### src/rtl/fwd_arb_pkg.sv
// Shared definitions for the forwarder arbiter: FSM state encoding and a
// helper that sizes the granted-core index.
// Latency: n/a. Backpressure: n/a.
package fwd_arb_pkg;

  typedef enum logic [1:0] {
    ST_IDLE   = 2'd0,
    ST_OFFER  = 2'd1,
    ST_ACTIVE = 2'd2,
    ST_FINISH = 2'd3
  } state_t;

  // A single core still needs a 1-bit index.
  function automatic int id_width(input int n);
    return (n > 1) ? $clog2(n) : 1;
  endfunction

endpackage

### src/rtl/fwd_arbiter_rr_pick.sv
// Purpose: round-robin picker; first set req bit at or after ptr, wrapping.
// Latency: purely combinational.
// Backpressure: none; valid=0 when no request is set.
// Ports: req (N request bits), ptr (start index), valid (any request), idx (winner).
module rr_pick #(
  parameter int N  = 4,
  parameter int IW = 2
) (
  input  logic [N-1:0]  req,
  input  logic [IW-1:0] ptr,
  output logic          valid,
  output logic [IW-1:0] idx
);

  // Scan from the farthest offset down to offset 0 so the closest requester
  // to ptr is the last one written and therefore wins.
  always_comb begin
    valid = 1'b0;
    idx   = '0;
    for (int k = N - 1; k >= 0; k--) begin
      if (req[(int'(ptr) + k) % N]) begin
        valid = 1'b1;
        idx   = IW'((int'(ptr) + k) % N);
      end
    end
  end

endmodule

### src/rtl/fwd_arbiter.sv
// Purpose: shares one forwarder among N_CORES cores, whole-packet round-robin.
// Latency: request -> rdy_for_fwd 2 cycles; claim and done acks pass through combinationally.
// Backpressure: an offer is held until claimed or withdrawn; done is held until the core acks.
// Ports: per-core fwd ports (core_*, sliced by index) on one side, a single
//   forwarder port (rdy_for_fwd/fwd_*) on the other; fwd_core_id = current grant.
module fwd_arbiter
  import fwd_arb_pkg::*;
#(
  parameter int  N_CORES           = 4,
  parameter int  SN_FWD_ADDR_WIDTH = 9,
  parameter int  SN_FWD_DATA_WIDTH = 64,
  parameter int  PLEN_WIDTH        = 32,
  localparam int ID_WIDTH          = id_width(N_CORES)
) (
  input  logic                                   clk,
  input  logic                                   rst,
  input  logic [N_CORES-1:0]                     core_rdy_for_fwd,
  output logic [N_CORES-1:0]                     core_rdy_for_fwd_ack,
  output logic [N_CORES*SN_FWD_ADDR_WIDTH-1:0]   core_fwd_addr,
  output logic [N_CORES-1:0]                     core_fwd_rd_en,
  input  logic [N_CORES*SN_FWD_DATA_WIDTH-1:0]   core_fwd_rd_data,
  input  logic [N_CORES-1:0]                     core_fwd_rd_data_vld,
  input  logic [N_CORES*PLEN_WIDTH-1:0]          core_fwd_byte_len,
  output logic [N_CORES-1:0]                     core_fwd_done,
  input  logic [N_CORES-1:0]                     core_fwd_done_ack,
  output logic                                   rdy_for_fwd,
  input  logic                                   rdy_for_fwd_ack,
  input  logic [SN_FWD_ADDR_WIDTH-1:0]           fwd_addr,
  input  logic                                   fwd_rd_en,
  output logic [SN_FWD_DATA_WIDTH-1:0]           fwd_rd_data,
  output logic                                   fwd_rd_data_vld,
  output logic [PLEN_WIDTH-1:0]                  fwd_byte_len,
  input  logic                                   fwd_done,
  output logic                                   fwd_done_ack,
  output logic [ID_WIDTH-1:0]                    fwd_core_id
);

  state_t              r_state;
  logic [ID_WIDTH-1:0] r_grant;
  logic [ID_WIDTH-1:0] r_ptr;
  logic                r_rdy_for_fwd;

  logic                w_pick_vld;
  logic [ID_WIDTH-1:0] w_pick_idx;
  logic                w_live;
  logic                w_req_g;
  logic                w_claim;
  logic                w_release;
  logic [ID_WIDTH-1:0] w_next_ptr;
  logic [N_CORES-1:0]  w_sel;

  logic [SN_FWD_DATA_WIDTH-1:0] w_rd_data [N_CORES];
  logic [PLEN_WIDTH-1:0]        w_len     [N_CORES];

  rr_pick #(.N(N_CORES), .IW(ID_WIDTH)) u_pick (
    .req   (core_rdy_for_fwd),
    .ptr   (r_ptr),
    .valid (w_pick_vld),
    .idx   (w_pick_idx)
  );

  // Reset suppresses every handshake that would otherwise complete this cycle.
  assign w_live    = ~rst;
  assign w_req_g   = core_rdy_for_fwd[r_grant];
  // r_rdy_for_fwd is only ever set in OFFER; a withdrawn request beats a claim.
  assign w_claim   = r_rdy_for_fwd & rdy_for_fwd_ack & w_req_g & w_live;
  assign w_release = (r_state == ST_FINISH) & core_fwd_done_ack[r_grant] & w_live;
  assign w_next_ptr = (r_grant == ID_WIDTH'(N_CORES - 1)) ? '0 : r_grant + ID_WIDTH'(1);

  always_ff @(posedge clk) begin
    if (rst) begin
      r_state       <= ST_IDLE;
      r_grant       <= '0;
      r_ptr         <= '0;
      r_rdy_for_fwd <= 1'b0;
    end else begin
      case (r_state)
        ST_IDLE: begin
          if (w_pick_vld) begin
            r_grant <= w_pick_idx;
            r_state <= ST_OFFER;
          end
        end
        ST_OFFER: begin
          if (!w_req_g) begin
            r_state       <= ST_IDLE;
            r_rdy_for_fwd <= 1'b0;
          end else if (w_claim) begin
            r_state       <= ST_ACTIVE;
            r_rdy_for_fwd <= 1'b0;
            r_ptr         <= w_next_ptr;
          end else begin
            r_rdy_for_fwd <= 1'b1;
          end
        end
        ST_ACTIVE: begin
          if (fwd_done) r_state <= ST_FINISH;
        end
        ST_FINISH: begin
          if (w_release) r_state <= ST_IDLE;
        end
        default: r_state <= ST_IDLE;
      endcase
    end
  end

  for (genvar g = 0; g < N_CORES; g++) begin : g_core
    assign w_sel[g]                = (r_state == ST_ACTIVE) && (r_grant == ID_WIDTH'(g));
    assign core_rdy_for_fwd_ack[g] = w_claim && (r_grant == ID_WIDTH'(g));
    assign core_fwd_rd_en[g]       = w_sel[g] & fwd_rd_en;
    assign core_fwd_addr[g*SN_FWD_ADDR_WIDTH +: SN_FWD_ADDR_WIDTH] = w_sel[g] ? fwd_addr : '0;
    assign core_fwd_done[g]        = (r_state == ST_FINISH) && (r_grant == ID_WIDTH'(g)) && w_live;
    assign w_rd_data[g]            = core_fwd_rd_data[g*SN_FWD_DATA_WIDTH +: SN_FWD_DATA_WIDTH];
    assign w_len[g]                = core_fwd_byte_len[g*PLEN_WIDTH +: PLEN_WIDTH];
  end

  assign rdy_for_fwd     = r_rdy_for_fwd;
  assign fwd_done_ack    = w_release;
  assign fwd_rd_data     = w_rd_data[r_grant];
  assign fwd_rd_data_vld = core_fwd_rd_data_vld[r_grant];
  assign fwd_byte_len    = w_len[r_grant];
  assign fwd_core_id     = r_grant;

endmodule

### config.mk
export PLATFORM = asap7
export DESIGN_NAME = fwd_arbiter
export DESIGN_NICKNAME = d
export VERILOG_FILES = /design/src/rtl/fwd_arb_pkg.sv /design/src/rtl/fwd_arbiter_rr_pick.sv /design/src/rtl/fwd_arbiter.sv
export SDC_FILE = /design/constraint.sdc
export NUM_CORES = 1
export LEC_CHECK = 0
export BUFFER_PORTS_ARGS = -buffer_cell BUFx2_ASAP7_75t_R
export CORE_AREA = 1 1 18.4 18.6
export CORNER = BC
export CTS_CLUSTER_SIZE = 28
export DETAILED_ROUTE_END_ITERATION = 12
export DIE_AREA = 0 0 19.4 19.6
export SLEW_MARGIN = 5
export SYNTH_ARGS = -nofsm -noshare
export SYNTH_HDL_FRONTEND = slang
export SYNTH_SLANG_ARGS = --single-unit
### constraint.sdc
# times in ps, capacitances in fF
create_clock -name clk -period 185 [get_ports clk]
set_input_delay 27.75 -clock clk [delete_from_list [all_inputs] [get_ports clk]]
set_output_delay 27.75 -clock clk [all_outputs]
set_load 2 [all_outputs]
; Yosys cells after proc, flatten, opt, wreduce, memory -nomap -nowiden
; Cells that the tools add are included.
[totals]
regBits = 7
inputBits = 410
output_inout_bits = 149
word_cells = 106
[op_classes]
addsub = 4
order_cmp = 6
n_eq_ne = 10
n_mux = 44
bitwise = 14
n_reduce_logical = 24
[op_table]
columns = cell, count
row1 = $bmux W64 S2, 1
row2 = $mux W64, 2
row3 = $bmux W32 S2, 1
row4 = $mux W32, 2
row5 = $mux W9, 4
row6 = $mux W2, 10
row7 = $logic_and A1 B1 Y1, 16
row8 = $mux W1, 16
row9 = $bmux W1 S2, 7
row10 = $lt A3 B4 Y1 const B, 3
row11 = $and A1 B1 Y1, 9
row12 = $eq A2 B2 Y1 const B, 4
row13 = $pmux W2 S4, 1
row14 = $lt A2 B3 Y1 const B, 2
row15 = $reduce_or A2 Y1, 3
row16 = $add A2 B1 Y2 const B, 2
row17 = $add A2 B2 Y2 const B, 2
row18 = $eq A2 B1 Y1 const B, 2
row19 = $logic_not A2 Y1, 2
row20 = $ne A2 B2 Y1 const B, 2
row21 = $reduce_and A4 Y1, 1
row22 = $and A1 B1 Y1 const A, 3
row23 = $ge A3 B3 Y1 const B, 1
row24 = $ne A3 B3 Y1 const B, 1
row25 = 5 further kinds, 5

; Depth between registers and ports, before layout
[depth]
ltp_word = 12
ltp_mapped = 7
mapped_depth_nobuf = 4

; Hierarchy
; Synthesis repeated with hierarchy kept, for this count alone.
[unflattened]
hier_cells = 780
hier_area_um2 = 70.582
[by_module_without_submodules]
columns = module, instances, cells_each, area_each_um2, seq_area_each_um2
row1 = fwd_arbiter, 1, 766, 69.313, 2.041
row2 = rr_pick, 1, 14, 1.268, 0.000

; Worst setup path after synthesis
; OpenSTA, ideal clock, no wires.
[synth_path]
kind = reg2out
startpoint = reg r_grant[0], in the netlist fwd_core_id[0]
endpoint = out fwd_rd_data[45]
t_arrival_ps = 154.6
t_required_ps = 157.2
setup_slack_ps = 2.7
stages_incl_launch_ff = 8
n_path_buf = 3
path_cell_list = DFFHQNx1 -> BUFx6f -> INVx2 -> BUFx3 -> BUFx2 -> AO21x1 -> OR2x2 -> OA21x2
[synth_between]
elab_chain_cells = 4
[synth_rtl]
columns = item, line
row1 = "start, declared", fwd_arbiter.sv:39  ; logic [ID_WIDTH-1:0] r_grant;
row2 = "start signal, assigned", fwd_arbiter.sv:80  ; r_grant <= w_pick_idx;
row3 = $not A2 Y3 (not written as such), fwd_arbiter.sv:119  ; assign fwd_rd_data = w_rd_data[r_grant];
row4 = $bmux W64 S2, fwd_arbiter.sv:119
row5 = $mux W64 (not written as such) (2 in series), fwd_arbiter.sv:119
row6 = "end, declared", fwd_arbiter.sv:30  ; output logic [SN_FWD_DATA_WIDTH-1:0] fwd_rd_data,
; Every way passes these cells. The select of a mux whose other input is x is not followed.

; Final worst setup path
[layout_path]
startpoint = reg r_grant[0], in the netlist fwd_core_id[0]
endpoint = out fwd_rd_data[0]
; The elaborated chain is that of the path after synthesis.

==> results by group <==
Clocking
  • CTS H-Tree Depth: 1
  • Clock sinks: 7
  • Clk slew on worst S/H paths: just under 10 ps
  • Clk Latency, worst-skew pair: 35 ps
  • Deepest clock path buffer count: 2
  • Cts bufs inserted: 3
  • Root buf cell: BUFx4
  • TritonCTS clock tree: built
  • CTS Hold Bufs: 0

Pwr
  • PwrDens: around 11,000 mW/mm^2
  • P_leak: 0.09247 uW
  • Worst IR drop on VDD: approximately 2900 uV

Floorplanning
  • I/O pins: 559
  • Core Box Area: 299.5 sq um
  • Num rows: 64
  • Width of the chip: 19.40 microns
  • Die H: 19.60 microns
  • Starting Density: 23.55%
  • Die ar.: 380.2 sq um

Placement
  • # placed instances: 1,443
  • Detailed Place HPWL: ~2800 microns
  • Port Buf Inserts: 558
  • Placed Area: around 120 sq um
  • Post-placement setup slack: -27.42 ps
  • GP Congestion: 0.6463

Worst setup path
  • Crit path capture: fwd_rd_data[0]
  • Origin of the critical flop-to-flop path: fwd_core_id[0]$_SDFFE_PP0P_
  • Arrival @ worst endpoint: 216 ps
  • Critical path fanouts, max: 31
  • R2R cell count: 7
  • Crit Path Class: reg2out
  • Worst Setup End Kind: output pin
  • Register-to-Register Setup Slack: -8 ps
  • CP startpoint kind: register
  • Reg-to-Reg End: r_ptr[1]$_SDFFE_PP0P_
  • Worst path required time: 157 ps
  • Worst Setup SP: fwd_core_id[0]$_SDFFE_PP0P_

Synth
  • Dominant cell type by area after synthesis: AND2x2
  • Cells after synthesis: 779
  • Top-area cell type share of the netlist area: between 20% and 30%
  • Yosys cell types: 24
  • Syn_area_per_cell: 0.09055 sq um
  • Seq/Total Area, Yosys: 2.894%
  • #FFs+latches synth: 7
  • Synthesized Nets: 1,189
  • Synth warn: 1
  • Post-Syn Area: 70.54 sq um
  • Main area contributors after synthesis: AND2x2, AO21x1, OA21x2

Final layout
  • FILL cells: 1,664
  • ANT cells: 0
  • Final Net Count: roughly 1.7k
  • Design Area, Final: 119.4 sq um
  • Finished Core Util: 39.87%
  • Commonest non-fill, non-tap cell in the layout: BUFx2
  • Most frequent cells in the layout: BUFx2, AND2x2, AO21x1, OR2x2, OA21x2
  • Share of cells above drive strength 1: 79.98%
  • Area delta synth->final: 69.28%
  • Post-route insts no fill: 1,452

STA
  • Final period utilization: 131.7%
  • Final Slew Violations: 0
  • Slew HR: 82.92%
  • RSZ-0062 raised after global routing: true
  • Setup ws final: -58.66 ps
  • Final setup violation count: 150
  • Final Critical Period: 243.7 ps
  • Clk_skew: 1.084 ps
  • Final Hold Viols: 0
  • Worst-margin pin slew: 54.67 ps
  • Peak Freq: 4.104 GHz

Global route
  • Via count of the first global-routing pass: 9,050
  • Largest net degree at the start of global routing: 37
  • All-Layer GR Usage: under 10%
  • Total gr overflow: 0
  • First-pass GRT wire length: 4815 microns

Route
  • WL per Instance: 2.260 microns
  • WL M3: 1185 microns
  • Routed M4 length: 469 microns
  • DRC: 0
  • Routed WL: around 3300 microns
  • DR pass1 iterations: 4
  • Initial DRC count: 109
  • M2 wire length: 1171 microns
  • Antenna Nets Post-Route: 0
  • Vias: 9,280
  • Vias/cell: 6.391

Flow run
  • Max Cap Viol: 0

Run status
  • Violated checks: negative setup slack
  • Outcome: finished with violations

Min path
  • HP Class: in2reg
  • Min-Delay Startpoint: rst
flip-flops by register name (all words and copies together) (netlist names):
name / flops
fwd_core_id: 2
r_state: 2
r_ptr: 2
rdy_for_fwd: 1
metal layers:
| layer | track usage (%) | part of all wire (%) |
|---|---|---|
| M2 | 20.96 | 36 |
| M3 | 15.69 | 36 |
| M4 | 5.285 | 14 |
| M5 | 7.074 | 14 |
| M6 | 0 | 0.061 |
| M7 | 0 | 0 |
per-stage QoR:
stage | power (uW) | hold WS, ps | TNS, ps
finish | 1334 | 20.45 | -6926
global route | 1384 | 20.82 | -7839
CTS | 1321 | 19.77 | -6908
detailed placement | 1217 | 52.61 | -2168
global placement | 1215 | 53.00 | -1997
floorplan | 795.4 | 41.80 | 0
logic make-up (layout without fill, tap and decap cells):
| kind of cell | after synthesis | after routing | synth area share [%] |
|---|---|---|---|
| AO/OA/AOI/OAI | 309 | 309 | 41.11 |
| AND/OR/NAND/NOR | 376 | 376 | 47.13 |
| buffers and inverters | 87 | 632 | 8.867 |
| flip-flops | 7 | 7 | 2.894 |
cell type report:
| type | instances | area [sq um] | share of cell area, % |
|---|---|---|---|
| Sequential cell | 7 | 2.085 | 1.746 |
| Inverter | 14 | 0.7436 | 0.6227 |
| Timing Repair inverter | 1 | 0.08748 | 0.07326 |
| Tap cell | 128 | 3.732 | 3.126 |
| Multi-Input combinational cell | 685 | 63.31 | 53.02 |
| Timing Repair Buffer | 613 | 49.08 | 41.10 |
| Clock buffer | 4 | 0.3791 | 0.3175 |
cell usage after synthesis (all sizes together):
cell,instances
OR2,99
NAND2,9
OR4,3
NOR2,10
AND4,1
OA211,6
AO32,2
OAI21,1
AO21,198
AOI21,1
AND2,226
NAND3,2
OR3,5
OA21,99
AOI221,2
INV,14
DFFHQN,7
BUF,73
NOR3,2
AND3,19
critical path, cell delays in order (launching register included):
cell and delay [ps]:
DFFHQNx3 52, BUFx6f 20, BUFx12f 17, AND2x2 21, AO21x1 15, OR2x2 18
OA21x2 13, BUFx2 15
how the worst min path moves through the flow:
| stage | to | slack (ps) | depth (start not counted) |
|---|---|---|---|
| 2_1_floorplan | fwd_core_id[0]$_SDFFE_PP0P_ | 42 | 2 |
| 3_3_place_gp | r_state[1]$_SDFFE_PP0P_ | 53 | 2 |
| 3_5_place_dp | r_state[1]$_SDFFE_PP0P_ | 53 | 2 |
| 4_1_cts | r_ptr[1]$_SDFFE_PP0P_ | 20 | 3 |
| 5_1_grt | r_ptr[0]$_SDFFE_PP0P_ | 21 | 3 |
| 6_report | r_ptr[1]$_SDFFE_PP0P_ | 20 | 3 |
power breakdown:
part | switching, uW | total [uW] | internal [uW] | leakage (uW)
Sequential | 3.35 | 66.2 | 62.9 | 0.00127
Clock | 22.9 | 68.3 | 45.4 | 0.000272
Combinational | 459 | 1200 | 741 | 0.0909
Total | 485 | 1330 | 849 | 0.0925
repair_timing:
item                       4_1_cts  5_1_grt
gates cloned                     1        1
resized for setup               45       28
hold endpoints to repair         0        0
pin swaps                        5        8
setup endpoints to repair      152      150
setup buffers                    3        0
Note: power is estimated with default switching activity, not from simulation.
